[config.mk]
export PLATFORM = ihp-sg13g2
export DESIGN_NAME = alu_cmd_sequencer
export DESIGN_NICKNAME = d
export VERILOG_FILES = /design/src/rtl/alu_cmd_sequencer.sv
export SDC_FILE = /design/constraint.sdc
export NUM_CORES = 1
export LEC_CHECK = 0
export BUFFER_PORTS_ARGS = -buffer_cell sg13g2_buf_2
export CORE_MARGIN = 20
export CORE_UTILIZATION = 49
export CTS_CLUSTER_DIAMETER = 80
export DETAILED_ROUTE_END_ITERATION = 6
export HOLD_SLACK_MARGIN = 0.05
export PLACE_DENSITY_LB_ADDON = 0.2
export SYNTH_ARGS = -nofsm -noshare
export SYNTH_HDL_FRONTEND = slang
export SYNTH_SLANG_ARGS = --single-unit
[constraint.sdc]
create_clock -name clk -period 1.47 [get_ports clk]
set_input_delay 0.147 -clock clk [delete_from_list [all_inputs] [get_ports clk]]
set_output_delay 0.147 -clock clk [all_outputs]
set_load 0.05 [all_outputs]
[src/rtl/alu_cmd_sequencer.sv]
// Tagged ALU command sequencer: buffers commands, drives the ALU for ALU_LATENCY cycles and returns the result with its tag.
// Optional `ALU_CMD_ERRCHK_EN rejects op 111 and DIV-by-zero without touching the ALU bus.

module alu_cmd_fifo #(
  parameter int W     = 8,
  parameter int DEPTH = 4
) (
  input  logic         clk,
  input  logic         rst_n,
  input  logic         i_push,
  input  logic [W-1:0] i_dat,
  input  logic         i_pop,
  output logic [W-1:0] o_dat,
  output logic         o_full,
  output logic         o_empty
);
  localparam int AW = $clog2(DEPTH);
  localparam logic [AW:0] FULL_CNT = DEPTH[AW:0];

  logic [W-1:0]  r_mem [DEPTH];
  logic [AW-1:0] r_wp;
  logic [AW-1:0] r_rp;
  logic [AW:0]   r_cnt;
  logic          w_push;
  logic          w_pop;

  assign o_full  = (r_cnt == FULL_CNT);
  assign o_empty = (r_cnt == '0);
  assign w_push  = i_push & ~o_full;
  assign w_pop   = i_pop & ~o_empty;
  assign o_dat   = r_mem[r_rp];

  always_ff @(posedge clk) begin
    if (w_push) r_mem[r_wp] <= i_dat;
  end

  always_ff @(posedge clk or negedge rst_n) begin
    if (!rst_n) begin
      r_wp  <= '0;
      r_rp  <= '0;
      r_cnt <= '0;
    end else begin
      if (w_push) r_wp <= r_wp + AW'(1);
      if (w_pop)  r_rp <= r_rp + AW'(1);
      case ({w_push, w_pop})
        2'b10:   r_cnt <= r_cnt + (AW+1)'(1);
        2'b01:   r_cnt <= r_cnt - (AW+1)'(1);
        default: r_cnt <= r_cnt;
      endcase
    end
  end
endmodule

module alu_cmd_sequencer #(
  parameter int WIDTH       = 32,
  parameter int TAG_W       = 4,
  parameter int FIFO_DEPTH  = 4,
  parameter int ALU_LATENCY = 1
) (
  input  logic             clk,
  input  logic             rst_n,
  input  logic             i_cmd_valid,
  output logic             o_cmd_ready,
  input  logic [2:0]       i_cmd_op,
  input  logic [WIDTH-1:0] i_cmd_a,
  input  logic [WIDTH-1:0] i_cmd_b,
  input  logic [TAG_W-1:0] i_cmd_tag,
  output logic [WIDTH-1:0] o_alu_a,
  output logic [WIDTH-1:0] o_alu_b,
  output logic [2:0]       o_alu_op,
  input  logic [WIDTH-1:0] i_alu_result,
  output logic             o_rsp_valid,
  input  logic             i_rsp_ready,
  output logic [WIDTH-1:0] o_rsp_data,
  output logic [TAG_W-1:0] o_rsp_tag,
  output logic             o_rsp_err
);
  localparam int CW = (ALU_LATENCY > 1) ? $clog2(ALU_LATENCY) : 1;
  localparam logic [CW-1:0] CNT_INIT = CW'(ALU_LATENCY - 1);

  typedef struct packed {
    logic [2:0]       op;
    logic [WIDTH-1:0] a;
    logic [WIDTH-1:0] b;
    logic [TAG_W-1:0] tag;
  } cmd_t;

  typedef enum logic [1:0] {S_IDLE, S_ISSUE, S_RESP} state_t;

  state_t           r_state;
  logic [CW-1:0]    r_cnt;
  logic             r_live;
  logic [WIDTH-1:0] r_alu_a;
  logic [WIDTH-1:0] r_alu_b;
  logic [2:0]       r_alu_op;
  logic [TAG_W-1:0] r_tag;
  logic             r_rsp_vld;
  logic [WIDTH-1:0] r_rsp_data;
  logic [TAG_W-1:0] r_rsp_tag;
  logic             r_rsp_err;

  cmd_t w_in;
  cmd_t w_head;
  logic w_full;
  logic w_empty;
  logic w_push;
  logic w_pop;
  logic w_reject;

  assign w_in        = '{op: i_cmd_op, a: i_cmd_a, b: i_cmd_b, tag: i_cmd_tag};
  // r_live keeps cmd_ready low until the first edge after reset release.
  assign o_cmd_ready = r_live & ~w_full;
  assign w_push      = i_cmd_valid & o_cmd_ready;
  assign w_pop       = (r_state == S_IDLE) & ~w_empty;

`ifdef ALU_CMD_ERRCHK_EN
  assign w_reject = (w_head.op == 3'b111) || ((w_head.op == 3'b110) && (w_head.b == '0));
`else
  assign w_reject = 1'b0;
`endif

  alu_cmd_fifo #(.W($bits(cmd_t)), .DEPTH(FIFO_DEPTH)) u_fifo (
    .clk     (clk),
    .rst_n   (rst_n),
    .i_push  (w_push),
    .i_dat   (w_in),
    .i_pop   (w_pop),
    .o_dat   (w_head),
    .o_full  (w_full),
    .o_empty (w_empty)
  );

  always_ff @(posedge clk or negedge rst_n) begin
    if (!rst_n) begin
      r_state    <= S_IDLE;
      r_cnt      <= '0;
      r_live     <= 1'b0;
      r_alu_a    <= '0;
      r_alu_b    <= '0;
      r_alu_op   <= '0;
      r_tag      <= '0;
      r_rsp_vld  <= 1'b0;
      r_rsp_data <= '0;
      r_rsp_tag  <= '0;
      r_rsp_err  <= 1'b0;
    end else begin
      r_live <= 1'b1;
      case (r_state)
        S_IDLE: begin
          if (!w_empty) begin
            if (w_reject) begin
              r_rsp_data <= '0;
              r_rsp_tag  <= w_head.tag;
              r_rsp_err  <= 1'b1;
              r_rsp_vld  <= 1'b1;
              r_state    <= S_RESP;
            end else begin
              r_alu_a  <= w_head.a;
              r_alu_b  <= w_head.b;
              r_alu_op <= w_head.op;
              r_tag    <= w_head.tag;
              r_cnt    <= CNT_INIT;
              r_state  <= S_ISSUE;
            end
          end
        end
        S_ISSUE: begin
          if (r_cnt == '0) begin
            r_rsp_data <= i_alu_result;
            r_rsp_tag  <= r_tag;
            r_rsp_err  <= 1'b0;
            r_rsp_vld  <= 1'b1;
            r_state    <= S_RESP;
          end else begin
            r_cnt <= r_cnt - CW'(1);
          end
        end
        S_RESP: begin
          if (i_rsp_ready) begin
            r_rsp_vld <= 1'b0;
            r_state   <= S_IDLE;
          end
        end
        default: r_state <= S_IDLE;
      endcase
    end
  end

  assign o_alu_a     = r_alu_a;
  assign o_alu_b     = r_alu_b;
  assign o_alu_op    = r_alu_op;
  assign o_rsp_valid = r_rsp_vld;
  assign o_rsp_data  = r_rsp_data;
  assign o_rsp_tag   = r_rsp_tag;
  assign o_rsp_err   = r_rsp_err;
endmodule
# ---- Word-level counts from Yosys, hierarchy flattened
# Memory sizes are Yosys's and may differ from the RTL's. A register that Yosys moved wholly into a read port is not among the register bits.
# Cells that the tools add are included.
dict set report op_classes {
  addsub 5
  mul 0
  div 0
  order_cmp 0
  eq_ne 8
  n_shift 0
  muxes 13
  bitwise 8
  reduce_logical 11
}
# op count
set op_table {}
lappend op_table {{2-to-1 mux 1 bit} 6}
lappend op_table {{2-to-1 mux 2 bit} 3}
lappend op_table {{inequality test 2 bit (second input constant)} 3}
lappend op_table {{case mux 2 bit (3 select lines)} 1}
lappend op_table {{case mux 3 bit (2 select lines)} 1}
lappend op_table {{AND reduction 2 bit} 3}
lappend op_table {{AND reduction 3 bit} 2}
lappend op_table {{nonzero test 2 bit} 3}
lappend op_table {{bitwise AND 1 bit} 5}
lappend op_table {{adder 2 x 1 -> 2 bit (second input constant)} 2}
lappend op_table {{equality test 2 x 1 -> 1 bit (second input constant)} 2}
lappend op_table {{equality test 2 bit (second input constant)} 2}
lappend op_table {{case mux 1 bit (2 select lines)} 2}
lappend op_table {{adder 3 x 1 -> 3 bit (second input constant)} 1}
lappend op_table {{equality test 3 bit (second input constant)} 1}
lappend op_table {{logical NOT 3 bit} 1}
lappend op_table {{inverter 1 bit} 3}
lappend op_table {{subtractor 3 x 1 -> 3 bit (second input constant)} 1}
lappend op_table {{logical NOT 2 bit} 1}
lappend op_table {{logical NOT 1 bit} 1}
lappend op_table {{subtractor 1 bit (second input constant)} 1}
dict set report totals {
  regBits 48
  latch_bits 0
  ramBits 284
  romBits 0
  in_bits 107
  output_inout_bits 106
  wordCells 55
  n_memories 1
}
# name depth word_bits rd rd_ports_with_merged_regs wr line_no
set mem_list {}
lappend mem_list {u_fifo.r_mem 4 71 1 1 1 20} ;# logic [W-1:0] r_mem [DEPTH];

# ---- Longest topological paths before layout
# Gate-level depths: netlist of the first run.
dict set report depth {
  word_depth 7
  mapped_depth 7
  depth_no_buf 4
}

# ---- Cells and area by module
# A second synthesis of the first run with hierarchy kept.
dict set report unflattened {
  cells_unflattened 985
  area_unflattened_um2 31799.2
}
# mod instances cells_each area_per_inst_um2 seq_area_each_um2
set modules_own_cells {}
lappend modules_own_cells {alu_cmd_fifo 1 740 23855.7 14255.7}
lappend modules_own_cells {alu_cmd_sequencer 1 245 7943.4 5437.8}

# ---- Worst setup path after synthesis of the first run
# Ideal clock, no wire load.
dict set report synth_timing {
  path_type {reg2reg}
  startpoint {register u_fifo.r_cnt[0]}
  endpoint {memory u_fifo.r_mem[3][0] in the netlist's numbering}
  setup_ns 0.122
  arrival_time_ns 0.931
  required_ns 1.348
  setup_slack_ns 0.417
  stages_incl_launch_ff 8
  path_buffers 3
  synth_period_minus_slack_ns 1.053
  cell_sequence {dfrbpq_1 buf_16 nor2_2 a21oi_2 and3_1 buf_8 buf_8 mux2_1}
}
dict set report synth_between {
  elab_chain_cells 7
}
# element line_no
set synth_rtl {}
lappend synth_rtl {{start: declaration} 23} ;# logic [AW:0] r_cnt;
lappend synth_rtl {{start signal: assignment} 46} ;# 2'b10: r_cnt <= r_cnt + (AW+1)'(1);
lappend synth_rtl {{start signal: assignment} 47} ;# 2'b01: r_cnt <= r_cnt - (AW+1)'(1);
lappend synth_rtl {{start signal: assignment} 48} ;# default: r_cnt <= r_cnt;
lappend synth_rtl {{equality test 3 bit *} 27} ;# assign o_full = (r_cnt == FULL_CNT);
lappend synth_rtl {{inverter 1 bit *} {29, 112}}
lappend synth_rtl {{bitwise AND 1 bit} 112} ;# assign o_cmd_ready = r_live & ~w_full;
lappend synth_rtl {{bitwise AND 1 bit} 113} ;# assign w_push = i_cmd_valid & o_cmd_ready;
lappend synth_rtl {{bitwise AND 1 bit *} 29} ;# assign w_push = i_push & ~o_full;
lappend synth_rtl {{2-to-1 mux 1 bit *} 34} ;# if (w_push) r_mem[r_wp] <= i_dat;
lappend synth_rtl {{2-to-1 mux 1 bit (implied by the code) *} 34}
lappend synth_rtl {{end: declaration} 20}
# Every way passes the cells marked *; elsewhere a longest branch is shown, timed or not.

# ---- Final worst setup path of the first run
dict set report layout_timing {
  startpoint {register u_fifo.r_cnt[1]}
  endpoint {memory u_fifo.r_mem[3][58] in the netlist's numbering}
}
# Same word-level chain as after synthesis.

==> results.md, run 1 <==
- 66 — number of cell rows
- 0 — antenna-violating nets left
- nor2_2 -> a21oi_2 -> and3_1 -> buf_8 -> buf_2 -> mux2_1 — worst path cell trace
- 28780 um — Metal2 Routed Length
- 9528 — via count
- no — RSZ-0062 raised after global routing
- 0.5012 — final weighted congestion in routability-driven placement
- 14.24 mV — IR Drop Worst-Case VDD
- 1811 — final net count
- 0 — Congestion Overflow GR
- 86010 sq um — area of the die
- 0 — Hold Vio Cnt, Final
- 0.3033 ns — slew at the pin closest to its max-slew limit
- 1 — number of synthesis warnings
- 91.14% — part of the cycle the worst path needs
- 0.03 ns — clock slew at the register clock pins of the worst setup and hold paths
- 51880 um — sum of routed wire length over all layers
- 23.21% — Switching Share
- 19.3% — share of power burned in the clock network
- 36020 uW — Internal Pwr Total
- 29.0% — part of the total power dissipated in combinational logic
- 974 — gate count after technology mapping
- 51.8% — sequential fraction of design power
- 7.825% — GRT Util Overall
- 22980 um — WL Metal3
- 62.65% — proportion of synthesized chip area in sequential cells
- 402 — CTS sink cnt
- flop to flop — critical path class
- 1.68 ns — critical path required time
- 211 — count of input and output buffers
- sg13g2_dfrbpq_1 — Crit-path slowest cell
- sg13g2_buf_8 — cell at the root of the clock tree
- 4 — count of TritonRoute iterations in the first routing pass
- 0 — MaxCap Viol Count
- 402 — Yosys reg bits
- 0.01104 ns — worst clock skew
- 213 — ports placed on the boundary
- 1.821 uW — cell leakage power
- 0 — pins over their fanout limit
- sg13g2_dfrbpq_1, sg13g2_mux2_1, sg13g2_tiehi, sg13g2_buf_2, sg13g2_dlygate4sd3_1 — top library cells by usage in the layout, fill and taps aside
- simple AND/OR/NAND/NOR gates — Top Family by Delay on Critical Path
- 0 — final number of max-transition violations
- 26.29% — area growth from synthesis to final layout
- 117 um — wire length on Metal4
- 30 — number of distinct standard cells referenced by the synthesized netlist
- 0 — DRC
- primary input to asynchronous set/reset pin — type of the worst min-delay path
- 9 — largest net degree at the start of global routing
- 0.25 ns — largest stage delay on the critical path
- 3 — number of H-tree levels
- sg13g2_dfrbpq_1 — commonest non-fill, non-tap cell in the layout
- flop — Setup crit end kind
- 10.85k — via count of the first global-routing pass
- 60 — number of buffers inserted during clock tree synthesis
- 3 — maximum count of clock buffers along a single path
- 87.90% — Slew headroom
- 39020 um — post-DP HPWL
- flop — launching element type of the critical path
- 0 — count of antenna diodes in the layout
- 62.90% — end-of-flow core utilization
- 32.27 sq um — Avg Inst Size Synth
- 293.3 um — chip width
- 0 ns — Total Neg Setup Slack
- 5.575 — via count normalized by instance count
- 0 — Setup violations, final
- 1.340 ns — crit path time final
- 30.36 um — wire length per cell after detailed routing
- 63110 sq um — area of the core
- finished clean — outcome
- 46910 uW — power after layout
- 2764 — Filler Cell Count
- 31430 sq um — Post-Syn Area
- 1182 nW/um^2 — PD cells
- 20.01% — share of post-route cells with drive strength above 1
- 293.3 um — die outline height
- 0 — tapcells inserted
- 0.34 ns — clock latency on the worst-skew pair
- 1.55 ns — arrival time reported for the critical path endpoint
- 2 — crit path buf inv count
- 49.81% — effective utilization at floorplan
- 10890 uW — reported net switching power
- 746.4 MHz — Max Clock Freq
- 0 — initial antenna violation count
- built — TritonCTS clock tree
- 8 — maximum fanout along the worst path
- 346 — First DRT Iteration DRCs
- 79280 um — global-route wire length before repair
cells in the mapped netlist:
cell             number  share of area [%]
sg13g2_a21o_1         1              0.040
sg13g2_a21oi_1        3              0.087
sg13g2_a21oi_2        1              0.046
sg13g2_a221oi_1       1              0.046
sg13g2_a22oi_1        1              0.035
sg13g2_and3_1         1              0.040
sg13g2_buf_1         10               0.23
sg13g2_buf_16        15                2.2
sg13g2_buf_2         14               0.40
sg13g2_buf_4          3               0.14
sg13g2_buf_8         24                1.8
sg13g2_dfrbpq_1     402                 63
sg13g2_inv_1          2              0.035
sg13g2_mux2_1       390                 23
sg13g2_mux2_2         2               0.13
sg13g2_mux4_1        71                8.6
sg13g2_nand2_1        3              0.069
sg13g2_nand2_2        1              0.035
sg13g2_nand3b_1       3               0.12
sg13g2_nand4_1        1              0.035
sg13g2_nor2_1         5               0.12
sg13g2_nor2_2         2              0.069
sg13g2_nor2b_1        5               0.14
sg13g2_nor3_1         3              0.087
sg13g2_o21ai_1        2              0.058
sg13g2_or2_1          1              0.029
sg13g2_tiehi          1              0.023
sg13g2_tielo          1              0.023
sg13g2_xnor2_1        3               0.14
sg13g2_xor2_1         2              0.092
worst register-to-register path, delay by kind of cell (launching register included):
kind	cells	stage delay (ns)
AO/OA/AOI/OAI	1	0.16
flip-flops	1	0.25
AND/OR/NAND/NOR	2	0.33
multiplexers	1	0.19
buffers and inverters	2	0.29
kinds of logic (layout without fill, tap and decap cells):
kind of cell    count (synthesis)  after routing  share of synthesized area (%)
other cells                     2            286                        0.04618
compound gates                  9              9                         0.3116
flops                         402            402                          62.65
buf+inv                        68            519                          4.773
simple gates                   25             25                         0.7446
mux                           463            463                          31.24
xor+xnor                        5              5                         0.2309
path summary, 6_finish.rpt:
kind / depth (start not counted) / startpoint / endpoint / slack [ns]
worst min-delay path: 2 / rst_n / o_alu_b[22] / 0.19
max in group asynchronous: 3 / rst_n / o_alu_b[1] / 0.89
worst max-delay path: 6 / u_fifo.r_cnt[1] / u_fifo.r_mem[3][58] / 0.13
worst max register to register: 6 / u_fifo.r_cnt[1] / u_fifo.r_mem[3][58] / 0.13
worst min register to register: 1 / u_fifo.r_mem[1][17] / u_fifo.r_mem[1][17] / 0.31
min in group clk: 1 / u_fifo.r_mem[1][17] / u_fifo.r_mem[1][17] / 0.31
per-stage QoR:
step | hold slack (ns) | std cells | area, sq um | worst slack, ns
2_1_floorplan | 0.2440 | 1258 | 33500 | 0.4175
3_5_place_dp | 0.3040 | 1534 | 35180 | 0.06532
6_report | 0.1867 | 1709 | 39700 | 0.1302
5_1_grt | 0.1821 | 1709 | 39700 | 0.02776
4_1_cts | 0.1766 | 1706 | 39670 | 0.04648
3_3_place_gp | 0.3020 | 1534 | 35180 | 0.1252
per-layer routing:
layer | GRT usage (%) | part of all wire [%] | vias up
Metal1 | - | - | 5191
Metal2 | 19.42 | 55 | 4315
Metal3 | 12.57 | 44 | 22
Metal4 | 0 | 0.23 | 0
Metal5 | 0 | 0 | -
flip-flops by register name, indices dropped and copies added, names as in the netlist, 2 cells and up:
signal and count:
o_alu_a 32, o_alu_b 32, o_alu_op 3, o_rsp_data 32, o_rsp_tag 4, r_state 2, r_tag 4, u_fifo.r_cnt 3
u_fifo.r_mem 284, u_fifo.r_rp 2, u_fifo.r_wp 2
area by class of cell:
class                      count  area, sq um  share of cell area (%)
clock buffer                  65         2752                   6.934
tie                          286         2076                   5.229
sequential                   402        19690                   49.61
timing repair buffer         450         4921                   12.40
inverter                       2        10.89                 0.02742
multi-input combinational    502        10230                   25.76
clock inverter                 2        18.14                 0.04571
power by group through the flow:
stage               combinational, uW  sequential, uW  clock [uW]
floorplan                        8740           26000           0
global placement                13400           24300           0
detailed placement              13500           24500           0
CTS                             13800           24400        9160
global route                    14500           24700        9540
finish                          13600           24300        9030
what timing repair did:
action                                  4_1_cts  5_1_grt
hold endpoints to repair                    318        0
resized for setup                             0        1
hold buffers                                105        0
endpoints found under the setup margin        0       64
setup buffers                                 0        3
Power figures use the tool's default switching activity.
==> run 2, diff against run 1 <==
ABC_AREA = 1   (was not set)
CTS_CLUSTER_SIZE = 6   (was not set)
SLEW_MARGIN = 40   (was not set)
==> results.md, run 2 <==
- finished, violations left — outcome
- max-fanout violations — violated checks
- 5.395 — via count normalized by instance count, -3.2%
- 0 — tapcells inserted, unchanged
- sg13g2_dfrbpq_1 — dominant register cell in the synthesized netlist
- 60.25% — proportion of synthesized chip area in sequential cells, -2.4 points
- u_fifo.r_mem — register ranked first by flip-flop count
- 298.3 um — chip width, +1.7%
- 0 — MaxCap Viol Count, unchanged
- 0 — initial antenna violation count, unchanged
- 17 — largest net degree at the start of global routing, +8
- sg13g2_dfrbpq_1 — cell taking the most area after synthesis
- 0.2579 ns — slew at the pin closest to its max-slew limit, -0.04540 ns
- 3073 — Filler Cell Count, +11%
- sg13g2_buf_8 — cell at the root of the clock tree
- 0 — count of antenna diodes in the layout, unchanged
- 25.59 mV — IR Drop Worst-Case VDD, +80%
- 13.89k — via count, +46%
- 0 ns — Total Neg Setup Slack, unchanged
- 298.3 um — die outline height, +1.7%
- built — TritonCTS clock tree
- 3 — maximum count of clock buffers along a single path, unchanged
- 0.5423 — final weighted congestion in routability-driven placement, +8.2%
- 4 — count of TritonRoute iterations in the first routing pass, unchanged
- 14.18% — share of post-route cells with drive strength above 1, -5.8 points
- 402 — CTS sink cnt, unchanged
- 0.41 ns — clock latency on the worst-skew pair, +0.07 ns
- 1 — number of synthesis warnings, unchanged
- sg13g2_o21ai_1 — commonest non-fill, non-tap cell in the layout
- 1.74 ns — critical path required time, +0.06 ns
- 50.07% — effective utilization at floorplan, +0.26 points
- 0 — Congestion Overflow GR, unchanged
- 1 — pins over their fanout limit, +1
- 67 — number of cell rows, +1.5%
- 1761 — gate count after technology mapping, +81%
- 65280 sq um — area of the core, +3.4%
- 0 — DRC, unchanged
- 30.45% — area growth from synthesis to final layout
- sg13g2_o21ai_1, sg13g2_dfrbpq_1, sg13g2_nand2_1, sg13g2_inv_1, sg13g2_mux2_1 — most numerous cell types in the synthesized netlist
- 96720 um — global-route wire length before repair, +22%
- 2668 — final net count, +47%
- 32680 sq um — Post-Syn Area, +4.0%
- 42640 sq um — final instance area, +7.4%
- 0.02 ns — clock slew at the register clock pins of the worst setup and hold paths, about the same
- 1.348 ns — crit path time final, +0.008723 ns
- flop — Setup crit end kind
- 45890 um — post-DP HPWL, +18%
- 89.71% — Slew headroom, +1.8 points
- sg13g2_o21ai_1 — most instantiated library cell after synthesis
- 1.62 ns — arrival time reported for the critical path endpoint, +0.07 ns
- 1.762 uW — cell leakage power, -3.2%
- 85 — number of buffers inserted during clock tree synthesis, +42%
- 88970 sq um — area of the die, +3.4%
- 0.12 ns — worst reg2reg setup slack, about the same
- primary input to flop — type of the worst min-delay path
- 402 — Yosys reg bits, unchanged
- 0.01309 ns — worst clock skew, +0.002046 ns
- 24.16 um — wire length per cell after detailed routing, -20%
- 0 — final number of max-transition violations, unchanged
- 36520 sq um — post-placement cell area, +3.8%
- flop — launching element type of the critical path
- 18.56 sq um — Avg Inst Size Synth, -42%
- sg13g2_o21ai_1, sg13g2_dfrbpq_1, sg13g2_nand2_1, sg13g2_tiehi, sg13g2_buf_2 — top library cells by usage in the layout, fill and taps aside
- 0 — antenna-violating nets left, unchanged
- 14.57k — via count of the first global-routing pass, +34%
- 4 — number of H-tree levels, +1
- 0 — Hold Vio Cnt, Final, unchanged
- sg13g2_dfrbpq_1, sg13g2_o21ai_1, sg13g2_nand2_1 — leading cell types by total area after synthesis
- no — RSZ-0062 raised after global routing
- 211 — count of input and output buffers, unchanged
- 1179 nW/um^2 — PD cells, -0.22%
- 9.030% — GRT Util Overall, +1.2 points
- 60.25% — area share of the leading cell type in the synthesized netlist, -2.4 points
- 91.73% — part of the cycle the worst path needs, +0.59 points
- 0 — Setup violations, final, unchanged
- flop to flop — critical path class
- 8 — maximum fanout along the worst path, unchanged
- 62190 um — sum of routed wire length over all layers, +20%
- 284 — max reg flops, unchanged
- 741.6 MHz — Max Clock Freq, -0.65%
- 213 — ports placed on the boundary, unchanged
- 24 — number of distinct standard cells referenced by the synthesized netlist, -20%
- 468 — First DRT Iteration DRCs, +35%
run 2: cell types whose count changed in the layout (fill, tap and decap cells not counted), sizes merged, moves of 2 or more:
| cell | change |
|---|---|
| a21oi | +68 |
| nand2 | +302 |
| nor2 | +69 |
| xnor2 | +2 |
| inv | +156 |
| nand3 | +3 |
| nand2b | +4 |
| nor2b | -3 |
| buf | +136 |
| nor3 | -3 |
| mux4 | -71 |
| nand3b | -3 |
| o21ai | +504 |
| mux2 | -293 |
run 2: layer usage:
layer / part of all wire [%] / wire [um] / vias up / track usage [%]
Metal1: - / - / 7471 / -
Metal2: 55 / 34020 / 6276 / 22.15
Metal3: 44 / 27440 / 135 / 14.67
Metal4: 1.1 / 672 / 4 / 0.05285
Metal5: 0.080 / 50 / - / 0
run 2: final cells by class:
| cell class | count | area [sq um] | share of cell area, % |
|---|---|---|---|
| Tie cell | 286 | 2076 | 4.868 |
| Inverter | 157 | 860.0 | 2.017 |
| Clock inverter | 3 | 21.77 | 0.05106 |
| Timing Repair Buffer | 554 | 5588 | 13.11 |
| Clock buffer | 97 | 4378 | 10.27 |
| Sequential cell | 402 | 19690 | 46.19 |
| Multi-Input combinational cell | 1075 | 10020 | 23.50 |
run 2: power breakdown:
group | switching (uW) | internal [uW]
Clock | 3840 | 9510
Sequential | 1700 | 22000
Combinational | 8030 | 5230
Total | 13600 | 36700
run 2: worst paths after layout:
path	from	end	depth (start not counted)
max	u_fifo.r_cnt[0]	u_fifo.r_mem[3][4]	8
min	i_cmd_valid	u_fifo.r_wp[1]	4
max reg2reg	u_fifo.r_cnt[0]	u_fifo.r_mem[3][4]	8
min reg2reg	u_fifo.r_mem[2][20]	u_fifo.r_mem[2][20]	2
max in group asynchronous	rst_n	o_alu_b[6]	4
min in group asynchronous	rst_n	o_rsp_data[30]	2
run 2: kinds of logic after synthesis:
kind of cell | after synthesis | synth area share (%)
other | 2 | 0.04441
xor gates and xnor gates | 6 | 0.2665
and+or+nand+nor | 391 | 8.821
AOI/OAI and AO/OA | 579 | 16.08
buffers and inverters | 282 | 9.043
DFF | 402 | 60.25
muxes | 99 | 5.496
run 2: critical path, stage by stage (launching register included):
cell and delay (ns):
sg13g2_dfrbpq_1 0.20, sg13g2_nor2_2 0.08, sg13g2_nand2_2 0.03, sg13g2_nand3_1 0.15, sg13g2_nor2_2 0.15, sg13g2_nand2_2 0.11
sg13g2_buf_1 0.20, sg13g2_buf_1 0.18, sg13g2_o21ai_1 0.12
run 2: what timing repair did:
item,in CTS,in global routing
endpoints found under the hold margin,321,0
hold buffers,105,0
setup buffers,0,0
resized for setup,0,2
endpoints found under the setup margin,0,4
run 2: metrics by stage:
| stage | hold slack [ns] | cells | worst slack [ns] | util, % | total power [uW] |
|---|---|---|---|---|---|
| detailed placement | 0.2813 | 2369 | 0.1308 | 55.94 | 36800 |
| floorplan | 0.2440 | 2045 | 0.4266 | - | 33080 |
| CTS | 0.07610 | 2574 | 0.1293 | 65.31 | 50460 |
| finish | 0.1008 | 2574 | 0.1215 | 65.32 | 50280 |
| global route | 0.09344 | 2574 | 0.007806 | 65.32 | 52570 |
| global placement | 0.2780 | 2369 | 0.1696 | 55.94 | 36400 |
==> run 3, diff against run 2 <==
clock period = 1.6 ns   (was 1.47 ns; I/O delays follow)
==> results.md, run 3 (same netlist as run 2, synthesis figures left out) <==
- finished, violations left — outcome
- max-fanout violations — violated checks
- 0.41 ns — clock latency on the worst-skew pair, about the same
- 87.98% — part of the cycle the worst path needs, -3.8 points
- 1084 nW/um^2 — PD cells, -8.1%
- 17 — largest net degree at the start of global routing, unchanged
- 0 — antenna-violating nets left, unchanged
- 298.3 um — die outline height, unchanged
- 211 — count of input and output buffers, unchanged
- built — TritonCTS clock tree
- 50.07% — effective utilization at floorplan, unchanged
- u_fifo.r_mem — register ranked first by flip-flop count
- 85 — number of buffers inserted during clock tree synthesis, unchanged
- 88970 sq um — area of the die, unchanged
- 0 — count of antenna diodes in the layout, unchanged
- 85.71% — Slew headroom, -4.0 points
- flop — launching element type of the critical path
- 65280 sq um — area of the core, unchanged
- 10020 sq um — combined area of the multi-input logic cells, unchanged
- 0.08792 ns — final hold slack, -0.01288 ns
- 47.2% — sequential fraction of design power, about the same
- 0 — DRC, unchanged
- 67 — number of cell rows, unchanged
- 0.3584 ns — slew at the pin closest to its max-slew limit, +0.1005 ns
- 2658 — final net count, -0.37%
- 45520 um — post-DP HPWL, -0.80%
- 0 — final number of max-transition violations, unchanged
- 0 — tapcells inserted, unchanged
- 26.6% — share of power burned in the clock network, about the same
- 0.009529 ns — worst clock skew, -0.003559 ns
- flop — Setup crit end kind
- 30.16% — area growth from synthesis to final layout
- 213 — ports placed on the boundary, unchanged
- 1 — pins over their fanout limit, unchanged
- 27.03% — Switching Share, +0.042 points
- sg13g2_o21ai_1, sg13g2_dfrbpq_1, sg13g2_nand2_1, sg13g2_tiehi, sg13g2_buf_2 — top library cells by usage in the layout, fill and taps aside
- 14.52k — via count of the first global-routing pass, -0.30%
- 24.30 um — wire length per cell after detailed routing, +0.60%
- 1.408 ns — crit path time final, +0.05913 ns
- 26.3% — part of the total power dissipated in combinational logic, about the same
- 1.774 uW — cell leakage power, +0.68%
- 0.02 ns — clock slew at the register clock pins of the worst setup and hold paths, about the same
- 3 — maximum count of clock buffers along a single path, unchanged
- flop to flop — critical path class
- 14.24% — share of post-route cells with drive strength above 1, +0.061 points
- 13.90k — via count, +0.065%
- 0 — Hold Vio Cnt, Final, unchanged
- 19690 sq um — register cell area after layout, unchanged
- primary input to flop — type of the worst min-delay path
- 0 — Setup violations, final, unchanged
- 30.33 mV — IR Drop Worst-Case VDD, +19%
- 298.3 um — chip width, unchanged
- 0.5457 — final weighted congestion in routability-driven placement, +0.63%
- 4 — count of TritonRoute iterations in the first routing pass, unchanged
- 62290 um — sum of routed wire length over all layers, +0.17%
- 8 — maximum fanout along the worst path, unchanged
- 0 — initial antenna violation count, unchanged
- sg13g2_buf_8 — cell at the root of the clock tree
- 12470 uW — reported net switching power, -8.1%
- 284 — max reg flops, unchanged
- 96660 um — global-route wire length before repair, about the same
- 0 — Congestion Overflow GR, unchanged
- 532 — First DRT Iteration DRCs, +14%
- 0 — MaxCap Viol Count, unchanged
- 9.030% — GRT Util Overall, unchanged
- 5.421 — via count normalized by instance count, +0.49%
- 0 — number of buffers inserted to repair setup after CTS, unchanged
- 0 ns — Total Neg Setup Slack, unchanged
- sg13g2_o21ai_1 — commonest non-fill, non-tap cell in the layout
- no — RSZ-0062 raised after global routing
- 402 — CTS sink cnt, unchanged
- 33650 uW — Internal Pwr Total, -8.3%
- 710.4 MHz — Max Clock Freq, -4.2%
- 1.68 ns — arrival time reported for the critical path endpoint, +0.06 ns
- 1.87 ns — critical path required time, +0.13 ns
- 4 — number of H-tree levels, unchanged
- 3075 — Filler Cell Count, +0.065%
run 3: changes by cell type in the layout (fill, tap and decap cells not counted):
cell | previous run | this run
sg13g2_buf_1 | 192 | 184
sg13g2_inv_1 | 156 | 154
sg13g2_buf_2 | 243 | 242
sg13g2_buf_4 | 6 | 7
sg13g2_buf_8 | 9 | 8
sg13g2_dlygate4sd3_1 | 105 | 104
sg13g2_inv_2 | 3 | 4
run 3: cell type report:
class	instances	share of cell area [%]
clock buffers	97	10.29
multi-input cells	1075	23.56
repair buffers	544	12.92
tie cells	286	4.879
inverters	157	2.022
flip-flops and latches	402	46.29
clock inverters	2	0.04265
run 3: final timing paths:
check / start / endpoint / slack, ns / depth (start not counted)
max: u_fifo.r_cnt[0] / u_fifo.r_mem[1][9] / 0.19 / 9
min: i_cmd_valid / u_fifo.r_wp[1] / 0.09 / 4
max reg2reg: u_fifo.r_cnt[0] / u_fifo.r_mem[1][9] / 0.19 / 9
min reg2reg: u_fifo.r_mem[2][40] / u_fifo.r_mem[2][40] / 0.28 / 2
max in group asynchronous: rst_n / o_rsp_data[23] / 1.06 / 4
min in group asynchronous: rst_n / o_alu_b[11] / 0.14 / 2
run 3: repair_timing:
item | in CTS | in global routing
resized for setup | 0 | 0
hold buffers | 104 | 0
endpoints found under the hold margin | 318 | 0
run 3: critical path: stages, from the launching register on:
cell	delay (ns)
sg13g2_dfrbpq_1	0.21
sg13g2_nor2_2	0.09
sg13g2_nand2_2	0.04
sg13g2_nand3_1	0.15
sg13g2_nor2_2	0.15
sg13g2_nand2b_2	0.10
sg13g2_buf_1	0.21
sg13g2_buf_1	0.20
sg13g2_nand2_1	0.08
sg13g2_o21ai_1	0.06
run 3: metrics by stage:
stage	cell area [sq um]	setup WS (ns)	std cells	util, %	power (uW)
finish	42540	0.1924	2563	65.17	46110
global route	42540	0.07208	2563	65.17	48210
CTS	42540	0.1964	2563	65.17	46300
detailed placement	36450	0.2404	2360	55.83	33720
global placement	36450	0.3175	2360	55.83	33370
floorplan	34750	0.5566	2045	-	30400
run 3: power by group through the flow:
stage          combinational, uW  sequential [uW]  clock (uW)
6_report                   12100            21700       12300
5_1_grt                    13400            22100       12700
4_1_cts                    12200            21800       12400
3_5_place_dp               11900            21800           0
3_3_place_gp               11700            21700           0
2_1_floorplan               7000            23400           0
run 3: metal layers:
layer	global-route usage, %	routed length [um]
Metal2	22.32	33760
Metal3	14.51	27740
Metal4	0.08168	790
Metal5	0	0
